File: config.mk
export PLATFORM = ihp-sg13g2
export DESIGN_NAME = vec_store_seq
export DESIGN_NICKNAME = d
export VERILOG_FILES = /design/src/rtl/vec_store_seq.sv
export SDC_FILE = /design/constraint.sdc
export NUM_CORES = 1
export LEC_CHECK = 0
export BUFFER_PORTS_ARGS = -buffer_cell sg13g2_buf_2
export CAP_MARGIN = 20
export CORE_UTILIZATION = 50
export DETAILED_ROUTE_END_ITERATION = 16
export MAX_ROUTING_LAYER = Metal4
export PLACE_DENSITY = 0.78
export SYNTH_ARGS = -nofsm -noshare
export SYNTH_HDL_FRONTEND = slang
export SYNTH_SLANG_ARGS = --single-unit
File: constraint.sdc
create_clock -name clk -period 1.47 [get_ports clk]
set_input_delay 0.147 -clock clk [delete_from_list [all_inputs] [get_ports clk]]
set_output_delay 0.147 -clock clk [all_outputs]
set_load 0.05 [all_outputs]
File: src/rtl/vec_store_seq.sv
// Drains up to ELEMS_PER_REG*LMUL elements from vector registers into packed 32-bit store words.
// Latency: two cycles per element (RD, CAP) plus one OUT cycle per word when st_ready is held high.
// Backpressure: OUT holds st_valid/st_data/st_strb stable until st_ready; no reads are issued while stalled.
module vec_store_seq #(
    parameter int ELEMS_PER_REG = 8
) (
    input  logic        clk,
    input  logic        nrst,
    input  logic        start,
    input  logic [4:0]  vs3,
    input  logic [2:0]  lmul,
    input  logic [2:0]  vsew,
    input  logic [31:0] vl,
    output logic        busy,
    output logic        rf_re,
    output logic [7:0]  rf_addr,
    input  logic [31:0] rf_rdata,
    output logic        st_valid,
    output logic [31:0] st_data,
    output logic [3:0]  st_strb,
    input  logic        st_ready,
    output logic        w_done,
    output logic        err
);

    typedef enum logic [2:0] {
        IDLE = 3'd0,
        RD   = 3'd1,
        CAP  = 3'd2,
        OUT  = 3'd3,
        DONE = 3'd4
    } state_t;

    state_t state, state_nxt;

    logic [4:0]  vs3_q;
    logic [1:0]  vsew_q;
    logic [31:0] n_q;
    logic [31:0] e_q;
    logic [31:0] word_q;
    logic [3:0]  strb_q;
    logic        err_q;

    logic        cfg_ok;
    logic [31:0] max_elems;
    logic [31:0] n_calc;
    logic        word_full;
    logic        last_elem;
    logic [4:0]  vreg_sel;
    logic [2:0]  slot_sel;

    // Decode the start request: legality of LMUL/SEW/alignment and the clamped element count
    always_comb begin
        cfg_ok = 1'b0;
        if (!lmul[2] && (vsew == 3'b000 || vsew == 3'b001 || vsew == 3'b010)) begin
            case (lmul[1:0])
                2'b00:   cfg_ok = 1'b1;
                2'b01:   cfg_ok = (vs3[0] == 1'b0);
                2'b10:   cfg_ok = (vs3[1:0] == 2'b00);
                default: cfg_ok = (vs3[2:0] == 3'b000);
            endcase
        end
        max_elems = 32'(ELEMS_PER_REG) << lmul[1:0];
        n_calc    = (vl < max_elems) ? vl : max_elems;
    end

    // A word is full once the top lane for the current element width has been written
    always_comb begin
        case (vsew_q)
            2'b00:   word_full = (e_q[1:0] == 2'b11);
            2'b01:   word_full = e_q[0];
            default: word_full = 1'b1;
        endcase
        last_elem = ((e_q + 32'd1) == n_q);
        vreg_sel  = vs3_q + 5'(e_q / 32'(ELEMS_PER_REG));
        slot_sel  = 3'(e_q % 32'(ELEMS_PER_REG));
    end

    // State register
    always_ff @(posedge clk or negedge nrst) begin
        if (!nrst) state <= IDLE;
        else       state <= state_nxt;
    end

    // Next-state and state-decoded outputs
    always_comb begin
        state_nxt = state;
        busy      = 1'b0;
        rf_re     = 1'b0;
        rf_addr   = 8'd0;
        st_valid  = 1'b0;
        w_done    = 1'b0;
        case (state)
            IDLE: begin
                if (start && cfg_ok) state_nxt = (n_calc == 32'd0) ? DONE : RD;
            end
            RD: begin
                busy      = 1'b1;
                rf_re     = 1'b1;
                rf_addr   = {vreg_sel, slot_sel};
                state_nxt = CAP;
            end
            CAP: begin
                busy      = 1'b1;
                state_nxt = (word_full || last_elem) ? OUT : RD;
            end
            OUT: begin
                busy     = 1'b1;
                st_valid = 1'b1;
                if (st_ready) state_nxt = (e_q < n_q) ? RD : DONE;
            end
            DONE: begin
                w_done    = 1'b1;
                state_nxt = IDLE;
            end
            default: state_nxt = IDLE;
        endcase
    end

    // Request latching, element counter and store-word assembly
    always_ff @(posedge clk or negedge nrst) begin
        if (!nrst) begin
            vs3_q  <= 5'd0;
            vsew_q <= 2'd0;
            n_q    <= 32'd0;
            e_q    <= 32'd0;
            word_q <= 32'd0;
            strb_q <= 4'd0;
            err_q  <= 1'b0;
        end else begin
            err_q <= (state == IDLE) && start && !cfg_ok;
            case (state)
                IDLE: begin
                    if (start && cfg_ok) begin
                        vs3_q  <= vs3;
                        vsew_q <= vsew[1:0];
                        n_q    <= n_calc;
                        e_q    <= 32'd0;
                        word_q <= 32'd0;
                        strb_q <= 4'd0;
                    end
                end
                CAP: begin
                    case (vsew_q)
                        2'b00: begin
                            word_q[{e_q[1:0], 3'b000} +: 8] <= rf_rdata[7:0];
                            strb_q[e_q[1:0]]                <= 1'b1;
                        end
                        2'b01: begin
                            word_q[{e_q[0], 4'b0000} +: 16] <= rf_rdata[15:0];
                            strb_q[{e_q[0], 1'b0} +: 2]     <= 2'b11;
                        end
                        default: begin
                            word_q <= rf_rdata;
                            strb_q <= 4'hF;
                        end
                    endcase
                    e_q <= e_q + 32'd1;
                end
                OUT: begin
                    if (st_ready) begin
                        word_q <= 32'd0;
                        strb_q <= 4'd0;
                    end
                end
                default: ;
            endcase
        end
    end

    assign st_data = word_q;
    assign st_strb = strb_q;
    assign err     = err_q;

endmodule

# [Yosys cells after proc, flatten, opt, wreduce, memory -nomap -nowiden]
# Index checks and enable logic that the tools add are counted.
[totals] reg_bits=111 input_bits=79 output_inout_bits=49 elab_cells=92
[op_classes] add_sub_neg=5 order_cmp=4 n_eq_ne=13 shift=7 muxes=29 bitwise=2 reduce_logical=24
[op_table] cell="case mux 32 bit (2 select lines)" count=2
[op_table] cell="2-to-1 mux 32 bit" count=3
[op_table] cell="case mux 32 bit (3 select lines)" count=1
[op_table] cell="bitwise mux 32 bit" count=2
[op_table] cell="less-than comparator 32 bit" count=2
[op_table] cell="adder 32 x 1 -> 32 bit (second input constant)" count=1
[op_table] cell="== test 32 bit" count=1
[op_table] cell="logical NOT 32 bit" count=1
[op_table] cell="variable shift 16 x 7 -> 32 bit (first input constant)" count=1
[op_table] cell="variable shift 8 x 7 -> 32 bit (first input constant)" count=1
[op_table] cell="variable part select 16 x 7 -> 32 bit" count=1
[op_table] cell="variable part select 8 x 7 -> 32 bit" count=1
[op_table] cell="<< shifter 4 x 2 -> 32 bit (first input constant)" count=1
[op_table] cell="negator 5 -> 7 bit" count=2
[op_table] cell="2-to-1 mux 3 bit" count=4
[op_table] cell="case mux 3 bit (4 select lines)" count=1
[op_table] cell="case mux 4 bit (3 select lines)" count=1
[op_table] cell="== test 3 x 2 -> 1 bit (second input constant)" count=3
[op_table] cell="logical NOT 3 bit" count=3
[op_table] cell="2-to-1 mux 4 bit" count=2
[op_table] cell="2-to-1 mux 8 bit" count=1
[op_table] cell="case mux 4 bit (2 select lines)" count=1
[op_table] cell="== test 3 x 1 -> 1 bit (second input constant)" count=2
[op_table] cell="logical NOT 2 bit" count=3
[op_table] cell="26 further kinds" count=43

# [Longest topological paths before layout]
# Gate-level depths: netlist of run 1.
[depth] depth_word=8 mapped_depth=10 mapped_depth_nobuf=6

# [Least setup slack after synthesis of run 1]
# Ideal clock, no wire load.
[synth_timing] path_kind="reg2reg" from="reg e_q[8]" to="reg e_q[24]" setup_time_ps=127 t_arrival_ps=1369 required_time_ps=1343 setup_slack_ps=-26 path_stages_with_launch=9 path_buffers=2 synth_period_minus_slack_ps=1496 cell_sequence="dfrbpq_1 -> buf_16 -> nand4_1 -> nor4_2 -> and4_1 -> buf_2 -> nand3_1 -> or2_1 -> a22oi_1"
[synth_via] elab_chain_cells=2
[synth_rtl] element="start, declared" line_no="39" text="logic [31:0] e_q;"
[synth_rtl] element="start signal, assigned" line_no="158" text="e_q <= e_q + 32'd1;"
[synth_rtl] element="adder 32 x 1 -> 32 bit" line_no="158"
[synth_rtl] element="case mux 32 bit (2 select lines)" line_no="132" text="case (state)"
# No other way between the ends.
# A chain may end at the register's enable or synchronous reset.

# [Worst setup path in the final report of run 1]
[layout_timing] from="reg e_q[4]" to="out rf_addr[7]"
[layout_via] elab_chain_cells=2
[layout_rtl] element="adder 5 bit" line_no="75" text="vreg_sel = vs3_q + 5'(e_q / 32'(ELEMS_PER_REG));"
[layout_rtl] element="2-to-1 mux 8 bit" line_no="93" text="case (state)"
[layout_rtl] element="end, declared" line_no="16" text="output logic [7:0] rf_addr,"
# No other way between the ends.

==> results of run 1 <==
flip-flops by register name (all words and copies together) (netlist names):
name     count
e_q         32
st_data     32
n_q          7
vs3_q        5
st_strb      4
state        3
vsew_q       2
err          1
Yosys cell counts, drive strengths merged:
cell type  number  area share [%]
or2             9            0.82
nand2b         37             3.4
a22oi          30             3.3
nand4          24             2.6
a21o           29             3.7
inv            32             1.7
nand2          53             3.9
nor2           50             3.7
a221oi         10             1.5
and4            4            0.58
buf            67             5.7
o21ai          76             6.9
and3            5            0.64
and2           20             1.8
nand3          24             2.2
xor2            4            0.58
xnor2          10             1.5
nor4           15             2.1
or4             4            0.58
a21oi          57             5.2
nor2b           7            0.64
dfrbpq         86              42
mux2           14             2.5
nor3           19             1.7
or3             5            0.64
worst min path at each step:
| stage | cells past startpoint | slack, ps | to |
|---|---|---|---|
| final | 3 | 30 | vsew_q[1]$_DFFE_PN0P_ |
| after global routing | 3 | 10 | vsew_q[1]$_DFFE_PN0P_ |
| after CTS | 3 | 6 | vsew_q[1]$_DFFE_PN0P_ |
| after detailed placement | 2 | 290 | st_strb[3]$_DFFE_PN0P_ |
| after global placement | 2 | 270 | st_strb[3]$_DFFE_PN0P_ |
| after floorplan | 0 | 240 | e_q[0]$_DFFE_PN0P_ |
worst register-to-register path, stage delays in order, from the launching register on:
cell and delay, ps:
dfrbpq_2 180, nand4_1 160, nor4_2 160, buf_2 140, buf_2 90, nand4_1 180
mux2_1 190, o21ai_1 80, o21ai_1 100
cell type report:
class / count / area (um2)
Fill cell: 977 / 6600
Inverter: 32 / 178
Sequential cell: 86 / 4220
Clock buffer: 17 / 749
Timing Repair Buffer: 261 / 2270
Multi-Input combinational cell: 506 / 5060
Clock inverter: 10 / 54.4
metal layers:
| layer | global-route usage [%] | up-vias | wire, um |
|---|---|---|---|
| Metal1 | - | 2933 | - |
| Metal2 | 27.4 | 2700 | 12600 |
| Metal3 | 15.0 | 271 | 10000 |
| Metal4 | 0.0583 | 0 | 1340 |
| Metal5 | - | - | 0 |
cells by family (layout without fill, tap and decap cells):
family / count (synthesis) / after routing / share of synthesized area, %
xor+xnor: 14 / 14 / 2.04
mux: 14 / 14 / 2.55
compound gates: 202 / 202 / 20.5
simple gates: 276 / 276 / 25.2
buf+inv: 99 / 320 / 7.42
flops: 86 / 86 / 42.3
power by group through the flow:
stage	clock network (W)	logic [W]	registers [W]
after floorplan	0	0.00224	0.00485
after global placement	0	0.00380	0.00438
after detailed placement	0	0.00393	0.00440
after CTS	0.00242	0.00399	0.00438
after global routing	0.00251	0.00439	0.00445
final	0.00239	0.00404	0.00439
metrics by stage:
step           worst slack, ps  utilization (%)  cell area (um2)
3_3_place_gp              4.97             60.0            11500
3_5_place_dp             -81.2             60.0            11500
6_report                  16.8             65.5            12500
4_1_cts                   4.96             64.8            12400
5_1_grt                  -84.1             65.5            12500
2_1_floorplan             14.2                -             9970
repair_timing:
| item | 4_1_cts | 5_1_grt |
|---|---|---|
| resized for setup | 15 | 16 |
| endpoints found under the hold margin | 0 | 0 |
| pin swaps | 8 | 12 |
| setup endpoints to repair | 5 | 20 |
| setup buffers | 4 | 14 |
==> qor.log, run 1 <==
INFO  place          placed_cells_incl_taps=867
INFO  routing        routed-via-count=5904
INFO  final_layout   layout.cells.most_common_list=buf_2 (137), buf_1 (113), dfrbpq_1 (81)
INFO  die            die_x=176um
INFO  timing         drv_fanout=1
INFO  logic_synthesis yosys_register_bits=86
INFO  worst_setup_path critPathArrivalTime=1310ps
INFO  global_routing number_of_global_route_vias_before_repair=5669
INFO  clocking       clock_tree_from_tritoncts=built
INFO  timing         final_period_demand_of_the_worst_path=1450ps
INFO  pwr            power.share.combinational=37.3%
INFO  routing        avgViaCountPerCell=6.47
INFO  timing         finalHoldViolations=0
INFO  final_layout   fraction_of_layout_instances_using_a_drive_strength_above_1=20.6%
INFO  logic_synthesis synth.net_count=770
INFO  worst_setup_path timing.critical_path.from_type=flip-flop
INFO  clocking       clock_tree.buffer_depth=2
INFO  global_routing grt_start_max_net_pins=17
INFO  clocking       number_of_levels_in_the_clock_h_tree=4
INFO  clocking       hold_buffers_post_cts=0
INFO  logic_synthesis synth_sequential_area_ratio=42.3%
INFO  die            floorplan.core_area=19100um2
INFO  timing         worst_slew_margin_rel=86.7%
INFO  pwr            worst_ir_drop_vdd=16.6mV
INFO  logic_synthesis yosysUniqueCellTypes=31
INFO  worst_setup_path criticalPathCategory=reg2out
INFO  pwr            power.switching=0.00360W
INFO  timing         timing.clock.skew=7.88ps
INFO  pwr            pwr-share-clk=22.1%
INFO  die            fp.dieArea=31100um2
INFO  final_layout   syn_to_final_growth=25.7%
INFO  routing        drc=0
INFO  worst_setup_path r2r_cells=8
INFO  timing         grt_setup_unrepaired=yes
INFO  timing         drv_slew=0
INFO  clocking       numCtsBuffers=17
INFO  worst_setup_path regToRegStartpoint=e_q[18]$_DFFE_PN0P_
INFO  worst_hold_path hold_path_class=in2reg
INFO  routing        drt_iter0_drc=420
INFO  logic_synthesis ys_warns=1
INFO  timing         max_clock_freq=0.688GHz
INFO  routing        drtPass1Iterations=5
INFO  pwr            power_total=0.0108W
INFO  worst_setup_path max_stage_delay=190ps
INFO  place          place.detailed.hpwl=18.9mm
INFO  pwr            switching_share=33.2%
INFO  worst_hold_path hold_path.startpoint=vsew[1]
INFO  worst_setup_path critical_path.slowest_cell=dfrbpq_1
INFO  timing         fin_worst_hold_slack=27.0ps
INFO  worst_setup_path timing.critical_path.max_delay_family=compound AO/OA/AOI/OAI gates
INFO  worst_setup_path endpoint=rf_addr[7]
INFO  die            top_level_ports=128
INFO  clocking       clk_pin_slew_worst_paths=30ps
INFO  worst_setup_path critical_path_required=1320ps
INFO  die            core.rowCount=36
INFO  clocking       ctsRootBufferMaster=buf_8
INFO  worst_setup_path crit_top_cell=o21ai_1
INFO  die            tap_cells=0
INFO  final_layout   mostFrequentLayoutCell=buf_2
INFO  final_layout   finalNetCount=983
INFO  global_routing globalRouteTotalUtil=14.2%
INFO  place          gp_congestion=0.804
INFO  pwr            cellLeakagePower=493nW
INFO  global_routing wire_length_of_the_first_global_routing_pass=37.4mm
INFO  pwr            reg_power_share=40.6%
INFO  logic_synthesis synth.cell_area=9970um2
INFO  logic_synthesis synth.avg_cell_area=14.4um2
INFO  timing         finalSetupTns=0ps
INFO  worst_setup_path critical_path_buf_inv_count=3
INFO  timing         final.period_utilization=98.9%
INFO  die            die_h=176um
INFO  worst_setup_path critical_path.startpoint=e_q[4]$_DFFE_PN0P_
INFO  flow_run       maxCapViolCount=0
INFO  clocking       cts_sinks=86
INFO  final_layout   fin_cells=912
INFO  die            initial_utilization=52.1%
INFO  routing        wl=23.9mm
INFO  pwr            cellPowerDensity=863nW/um2
INFO  final_layout   diode_count=0
INFO  worst_setup_path setup_slack_of_the_worst_register_to_register_path=50ps
INFO  timing         finalSetupViolCount=0
INFO  place          portBuffers=127
INFO  worst_setup_path rr_endpoint=state[1]$_DFFE_PN0P_
INFO  worst_setup_path worst_setup_path_end_kind=output port
INFO  worst_setup_path crit_path_max_fanout=6
INFO  logic_synthesis synth_cells=691
INFO  worst_setup_path crit_cells=8
INFO  timing         worst-slew-pin-transition=334ps
INFO  status         outcome=finished with violations
INFO  clocking       insertion_delay=300ps
INFO  status         violations=fanout limit
INFO  global_routing antenna_found_initial=0
INFO  worst_setup_path crit_path_cell_trace=buf_4 > inv_2 > o21ai_1 > nand2_1 > a21oi_1 > o21ai_1 > a21oi_2 > buf_8
INFO  routing        wl_per_cell=26.2um
INFO  pwr            power.internal=0.00722W
INFO  routing        final_antenna_net_count=0
INFO  global_routing overflow=0
Power figures use the tool's default switching activity.
==> run 2: changes to the inputs <==
BUFFER_PORTS_ARGS = unset   (was -buffer_cell sg13g2_buf_2)
CORE_UTILIZATION = 56   (was 50)
DONT_BUFFER_PORTS = 1   (was unset)
==> run 2 against run 1 <==
Compared with the run above:
- the run ends with hold timing, fanout limit, setup timing unresolved
- global-route usage is 0.82 points higher
- core utilization is 2.0 points higher
- clock skew is 1.8 ps lower
- sequential share of layout area is 2.9 points higher
- wire length is 2.7% lower
- critical path depth stayed put
- sequential cell count stayed put
- hold slack worse by 110 ps
- non-clock buffer count is 107 lower
- critical path type unchanged
- critical endpoint unchanged
==> qor.log, run 2 (same netlist as run 1, synthesis figures left out) <==
INFO  flow_run       maxCapViolCount=0
INFO  die            tap_cells=0
INFO  worst_setup_path r2r_cells=9
INFO  pwr            power_total=0.00966W
INFO  die            floorplan.core_area=17100um2
INFO  final_layout   mostFrequentLayoutCell=buf_1
INFO  status         violations=hold timing, fanout limit, setup timing
INFO  timing         finalHoldViolations=86
INFO  clocking       clock_tree_from_tritoncts=built
INFO  worst_setup_path worst_setup_path_end_kind=output port
INFO  worst_setup_path regToRegStartpoint=e_q[3]$_DFFE_PN0P_
INFO  clocking       numCtsBuffers=17
INFO  worst_setup_path crit_path_max_fanout=4
INFO  final_layout   syn_to_final_growth=15.6%
INFO  timing         final.period_utilization=104%
INFO  timing         finalSetupTns=-91.8ps
INFO  timing         worst-slew-pin-transition=347ps
INFO  global_routing globalRouteTotalUtil=15.1%
INFO  worst_setup_path critical_path.startpoint=e_q[3]$_DFFE_PN0P_
INFO  timing         max_clock_freq=0.657GHz
INFO  worst_setup_path critPathArrivalTime=1380ps
INFO  die            die_x=168um
INFO  timing         timing.clock.skew=6.09ps
INFO  routing        final_antenna_net_count=0
INFO  final_layout   finalNetCount=876
INFO  timing         drv_slew=0
INFO  die            fp.dieArea=28400um2
INFO  final_layout   layout.cells.most_common_list=buf_1 (88), dfrbpq_1 (81), o21ai_1 (76)
INFO  worst_setup_path setup_slack_of_the_worst_register_to_register_path=40ps
INFO  final_layout   diode_count=0
INFO  pwr            cellLeakagePower=422nW
INFO  pwr            power.share.combinational=32.5%
INFO  global_routing antenna_found_initial=0
INFO  clocking       clk_pin_slew_worst_paths=40ps
INFO  die            core.rowCount=34
INFO  place          place.detailed.hpwl=16.7mm
INFO  place          gp_congestion=0.848
INFO  clocking       ctsRootBufferMaster=buf_4
INFO  clocking       number_of_levels_in_the_clock_h_tree=4
INFO  routing        drc=0
INFO  timing         drv_fanout=1
INFO  timing         worst_slew_margin_rel=86.2%
INFO  final_layout   fraction_of_layout_instances_using_a_drive_strength_above_1=9.19%
INFO  routing        routed-via-count=5534
INFO  die            die_h=168um
INFO  timing         grt_setup_unrepaired=yes
INFO  routing        wl_per_cell=28.9um
INFO  routing        avgViaCountPerCell=6.87
INFO  timing         finalSetupViolCount=2
INFO  final_layout   fillers=814
INFO  global_routing overflow=0
INFO  final_layout   register_area=4220um2
INFO  die            initial_utilization=58.4%
INFO  pwr            pwr-share-clk=15.6%
INFO  clocking       cts_sinks=86
INFO  routing        wl=23.3mm
INFO  die            top_level_ports=128
INFO  timing         fin_worst_hold_slack=-87.9ps
INFO  global_routing number_of_global_route_vias_before_repair=5306
INFO  pwr            reg_power_share=51.9%
INFO  status         outcome=finished with violations
INFO  routing        drt_iter0_drc=401
INFO  worst_setup_path timing.critical_path.from_type=flip-flop
INFO  worst_setup_path rr_endpoint=state[1]$_DFFE_PN0P_
INFO  place          portBuffers=0
INFO  worst_hold_path hold_path_class=in2async
INFO  worst_setup_path criticalPathCategory=reg2out
INFO  routing        drtPass1Iterations=5
INFO  pwr            power.switching=0.00342W
INFO  pwr            switching_share=35.4%
INFO  pwr            cellPowerDensity=838nW/um2
INFO  clocking       insertion_delay=340ps
INFO  pwr            worst_ir_drop_vdd=13.6mV
INFO  clocking       clock_tree.buffer_depth=2
INFO  global_routing grt_start_max_net_pins=87
INFO  global_routing wire_length_of_the_first_global_routing_pass=35.9mm
INFO  final_layout   multi_input_area=5090um2
INFO  timing         final_critical_path_setup_slack=-52.4ps
INFO  worst_setup_path critical_path_required=1320ps
INFO  timing         final_period_demand_of_the_worst_path=1520ps
INFO  pwr            power.internal=0.00624W
-- run 2: how the worst max path moves through the flow --
stage	cells past startpoint	slack [ps]	endpoint
after floorplan	8	10	e_q[24]$_DFFE_PN0P_
after global placement	9	20	st_data[0]$_DFFE_PN0P_
after detailed placement	7	-30	state[1]$_DFFE_PN0P_
after CTS	8	-50	rf_addr[7]
after global routing	8	-130	rf_addr[7]
final	8	-50	rf_addr[7]
-- run 2: through the flow --
stage               setup WS, ps  cells  hold WS (ps)  area [um2]  utilization, %
floorplan                   14.2    691           243        9970               -
global placement            15.4    720           255       10200            59.6
detailed placement         -29.1    720           257       10200            59.6
CTS                        -51.7    784         -59.2       11200            65.7
global route                -133    805         -89.6       11500            67.5
finish                     -52.4    805         -87.9       11500            67.5
-- run 2: per-layer routing --
layer | routed length [um] | global-route usage, % | up-vias
Metal5 | 0 | - | -
Metal4 | 1480 | 0.209 | 0
Metal3 | 9810 | 15.8 | 287
Metal2 | 12000 | 29.0 | 2538
Metal1 | - | - | 2709
-- run 2: power groups by stage --
stage	combinational (W)	sequential, W	clock [W]
after detailed placement	0.00292	0.00505	0
after CTS	0.00302	0.00502	0.00151
after floorplan	0.00224	0.00485	0
final	0.00314	0.00502	0.00150
after global placement	0.00281	0.00502	0
after global routing	0.00346	0.00508	0.00160
-- run 2: worst max-delay path, stage by stage (launching register included) --
cell and delay, ps:
dfrbpq_2 190, buf_8 80, a21oi_2 60, o21ai_1 100, o21ai_1 150, a21oi_1 120
or3_1 150, a21oi_2 80, buf_8 100
-- run 2: what timing repair did --
| action | 4_1_cts | 5_1_grt |
|---|---|---|
| pin swaps | 7 | 20 |
| endpoints found under the setup margin | 5 | 32 |
| hold buffers | 31 | 4 |
| hold endpoints to repair | 112 | 87 |
| gates resized for setup | 10 | 28 |
| setup buffers | 6 | 17 |
-- run 2: cell type report --
type	instances	share of cell area [%]
Multi-Input combinational cell	506	44.2
Timing Repair Buffer	154	13.8
Sequential cell	86	36.6
Clock inverter	10	0.472
Inverter	32	1.53
Clock buffer	17	3.40
==> run 3: changes to the inputs <==
REMOVE_ABC_BUFFERS = 1   (was unset)
==> run 3 against run 2 <==
Compared with the run above:
- the run ends with fanout limit, setup timing unresolved
- core utilization is 0.57 points higher
- die area unchanged
- clock skew barely moved
- sequential share of layout area is 0.36 points lower
- fmax increased by 0.57%
- register-to-register slack is essentially flat
- critical path depth is the same
- highest routed layer unchanged
- critical endpoint unchanged
- setup slack gained 8.6 ps
- final cell count grew 1.7%
- wire length is 1.7% higher
- largest cell class unchanged
- via count up 2.7%
- global-route usage up 0.18 points
==> qor.log, run 3 (same netlist as run 1, synthesis figures left out) <==
INFO  status         outcome=finished with violations
INFO  status         violations=fanout limit, setup timing
INFO  clocking       ctsRootBufferMaster=buf_4
INFO  worst_setup_path crit_path_max_fanout=3
INFO  timing         final_period_demand_of_the_worst_path=1510ps
INFO  die            core.rowCount=34
INFO  global_routing antenna_found_initial=0
INFO  final_layout   fillers=800
INFO  pwr            pwr-share-clk=15.4%
INFO  clocking       numCtsBuffers=17
INFO  final_layout   mostFrequentLayoutCell=buf_1
INFO  routing        wl=23.7mm
INFO  worst_setup_path critical_path_required=1320ps
INFO  final_layout   diode_count=0
INFO  clocking       insertion_delay=340ps
INFO  worst_setup_path critPathArrivalTime=1370ps
INFO  die            tap_cells=0
INFO  routing        detailroute.wirelength.metal3=9.99mm
INFO  global_routing grt_start_max_net_pins=38
INFO  routing        drt_iter0_drc=394
INFO  routing        final_antenna_net_count=0
INFO  worst_setup_path timing.critical_path.from_type=flip-flop
INFO  routing        routed-via-count=5683
INFO  place          gp_congestion=0.631
INFO  clocking       clock_tree.buffer_depth=2
INFO  pwr            power.internal=0.00620W
INFO  routing        drc=0
INFO  final_layout   syn_to_final_growth=16.6%
INFO  routing        avgViaCountPerCell=6.94
INFO  worst_setup_path criticalPathCategory=reg2out
INFO  pwr            cellLeakagePower=420nW
INFO  worst_setup_path critical_path_buf_inv_count=2
INFO  final_layout   finalNetCount=890
INFO  timing         fin_worst_hold_slack=14.5ps
INFO  pwr            power.share.combinational=32.4%
INFO  worst_setup_path rr_endpoint=state[1]$_DFFE_PN0P_
INFO  pwr            cellPowerDensity=827nW/um2
INFO  die            fp.dieArea=28400um2
INFO  timing         drv_fanout=1
INFO  routing        drt-metal2-wl=12.2mm
INFO  clocking       cts_sinks=86
INFO  worst_setup_path crit_path_cell_trace=buf_8 > a21oi_2 > o21ai_1 > o21ai_1 > a21oi_1 > or3_1 > a21oi_2 > buf_8
INFO  global_routing wire_length_of_the_first_global_routing_pass=36.3mm
INFO  worst_hold_path whs_endpoint=st_data[16]$_DFFE_PN0P_
INFO  clocking       clock_tree_from_tritoncts=built
INFO  die            die_h=168um
INFO  routing        drtPass1Iterations=4
INFO  timing         final.period_utilization=103%
INFO  pwr            power.switching=0.00342W
INFO  global_routing overflow=0
INFO  worst_setup_path setup_slack_of_the_worst_register_to_register_path=30ps
INFO  timing         finalSetupTns=-75.1ps
INFO  worst_setup_path max_stage_delay=190ps
INFO  routing        wl_per_cell=28.9um
INFO  die            top_level_ports=128
INFO  routing        highest-signal-layer=Metal4
INFO  timing         worst-slew-pin-transition=298ps
INFO  final_layout   register_area=4220um2
INFO  timing         finalSetupViolCount=2
INFO  global_routing number_of_global_route_vias_before_repair=5497
INFO  die            die_x=168um
INFO  global_routing globalRouteTotalUtil=15.2%
INFO  die            floorplan.core_area=17100um2
INFO  pwr            worst_ir_drop_vdd=9.12mV
INFO  timing         timing.clock.skew=5.74ps
INFO  worst_hold_path hold_path_class=in2reg
INFO  routing        route.metal4.wl=1.48mm
INFO  final_layout   fraction_of_layout_instances_using_a_drive_strength_above_1=7.94%
INFO  worst_setup_path timing.critical_path.max_delay_family=compound AO/OA/AOI/OAI gates
INFO  place          portBuffers=0
INFO  worst_setup_path worst_setup_path_end_kind=output port
INFO  final_layout   multi_input_area=5080um2
INFO  timing         final_critical_path_setup_slack=-43.7ps
INFO  worst_setup_path r2r_cells=9
INFO  flow_run       maxCapViolCount=0
INFO  clocking       clk_pin_slew_worst_paths=40ps
INFO  timing         max_clock_freq=0.661GHz
INFO  die            initial_utilization=58.4%
INFO  timing         grt_setup_unrepaired=yes
INFO  worst_setup_path regToRegStartpoint=e_q[3]$_DFFE_PN0P_
INFO  timing         worst_slew_margin_rel=88.1%
INFO  timing         drv_slew=0
INFO  timing         finalHoldViolations=0
INFO  clocking       number_of_levels_in_the_clock_h_tree=4
INFO  worst_setup_path critical_path.slowest_cell=dfrbpq_2
INFO  place          place.detailed.hpwl=16.7mm
INFO  worst_hold_path min_path_cells=3
INFO  worst_hold_path hold_path.startpoint=rf_rdata[0]
INFO  final_layout   layout.cells.most_common_list=buf_1 (101), dfrbpq_1 (84), o21ai_1 (76)
INFO  pwr            switching_share=35.5%
INFO  pwr            reg_power_share=52.2%
run 3: cell types whose count changed in the layout (fill, tap and decap cells not counted), sizes merged:
cell,change
buf,+9
dlygate4sd3,+5
run 3: stage by stage:
step	area (um2)	total power (W)	worst slack [ps]	instances	util, %
after floorplan	9410	0.00693	-1050	624	-
after global placement	10200	0.00775	40.6	725	59.6
after detailed placement	10200	0.00788	8.44	725	59.6
after CTS	11400	0.00949	-61.1	797	66.5
after global routing	11600	0.0101	-147	819	68.0
final	11600	0.00962	-43.7	819	68.0
run 3: repair_timing:
action | CTS | global route
endpoints found under the setup margin | 2 | 39
setup buffers | 5 | 7
hold buffers | 40 | 0
cloned | 0 | 0
pin swaps | 6 | 16
gates resized for setup | 9 | 25
endpoints found under the hold margin | 72 | 0
run 3: power by group through the flow:
stage / Sequential [W] / Combinational (W) / Clock [W]
final: 0.00502 / 0.00312 / 0.00148
after global placement: 0.00503 / 0.00272 / 0
after detailed placement: 0.00505 / 0.00283 / 0
after floorplan: 0.00494 / 0.00199 / 0
after CTS: 0.00502 / 0.00298 / 0.00149
after global routing: 0.00508 / 0.00342 / 0.00159
run 3: how the worst max path moves through the flow:
stage | startpoint | end | slack, ps | cells past startpoint
after CTS | e_q[3]$_DFFE_PN0P_ | rf_addr[7] | -60 | 8
after global placement | e_q[1]$_DFFE_PN0P_ | state[1]$_DFFE_PN0P_ | 40 | 8
after detailed placement | vs3[1] | st_data[2]$_DFFE_PN0P_ | 8 | 9
after floorplan | state[1]$_DFFE_PN0P_ | e_q[14]$_DFFE_PN0P_ | -1050 | 5
final | e_q[3]$_DFFE_PN0P_ | rf_addr[7] | -40 | 8
after global routing | e_q[3]$_DFFE_PN0P_ | rf_addr[7] | -150 | 8
run 3: metal layers:
layer	GRT usage [%]	vias to the layer above
Metal1	-	2745
Metal2	28.8	2680
Metal3	16.2	258
Metal4	0.369	0
Metal5	-	-
run 3: layout make-up:
class	instances	area share, %
clock inverters	10	0.468
inverters	32	1.51
repair buffers	168	14.6
clock buffers	17	3.37
multi-input cells	506	43.7
flip-flops and latches	86	36.3
run 3: worst reg2reg max path, stage by stage (launching register included):
cell	delay [ps]
dfrbpq_2	200
buf_1	100
nand4_1	100
buf_2	120
buf_4	110
or4_1	190
a21o_1	110
a22oi_1	120
nand4_1	160
o21ai_1	110
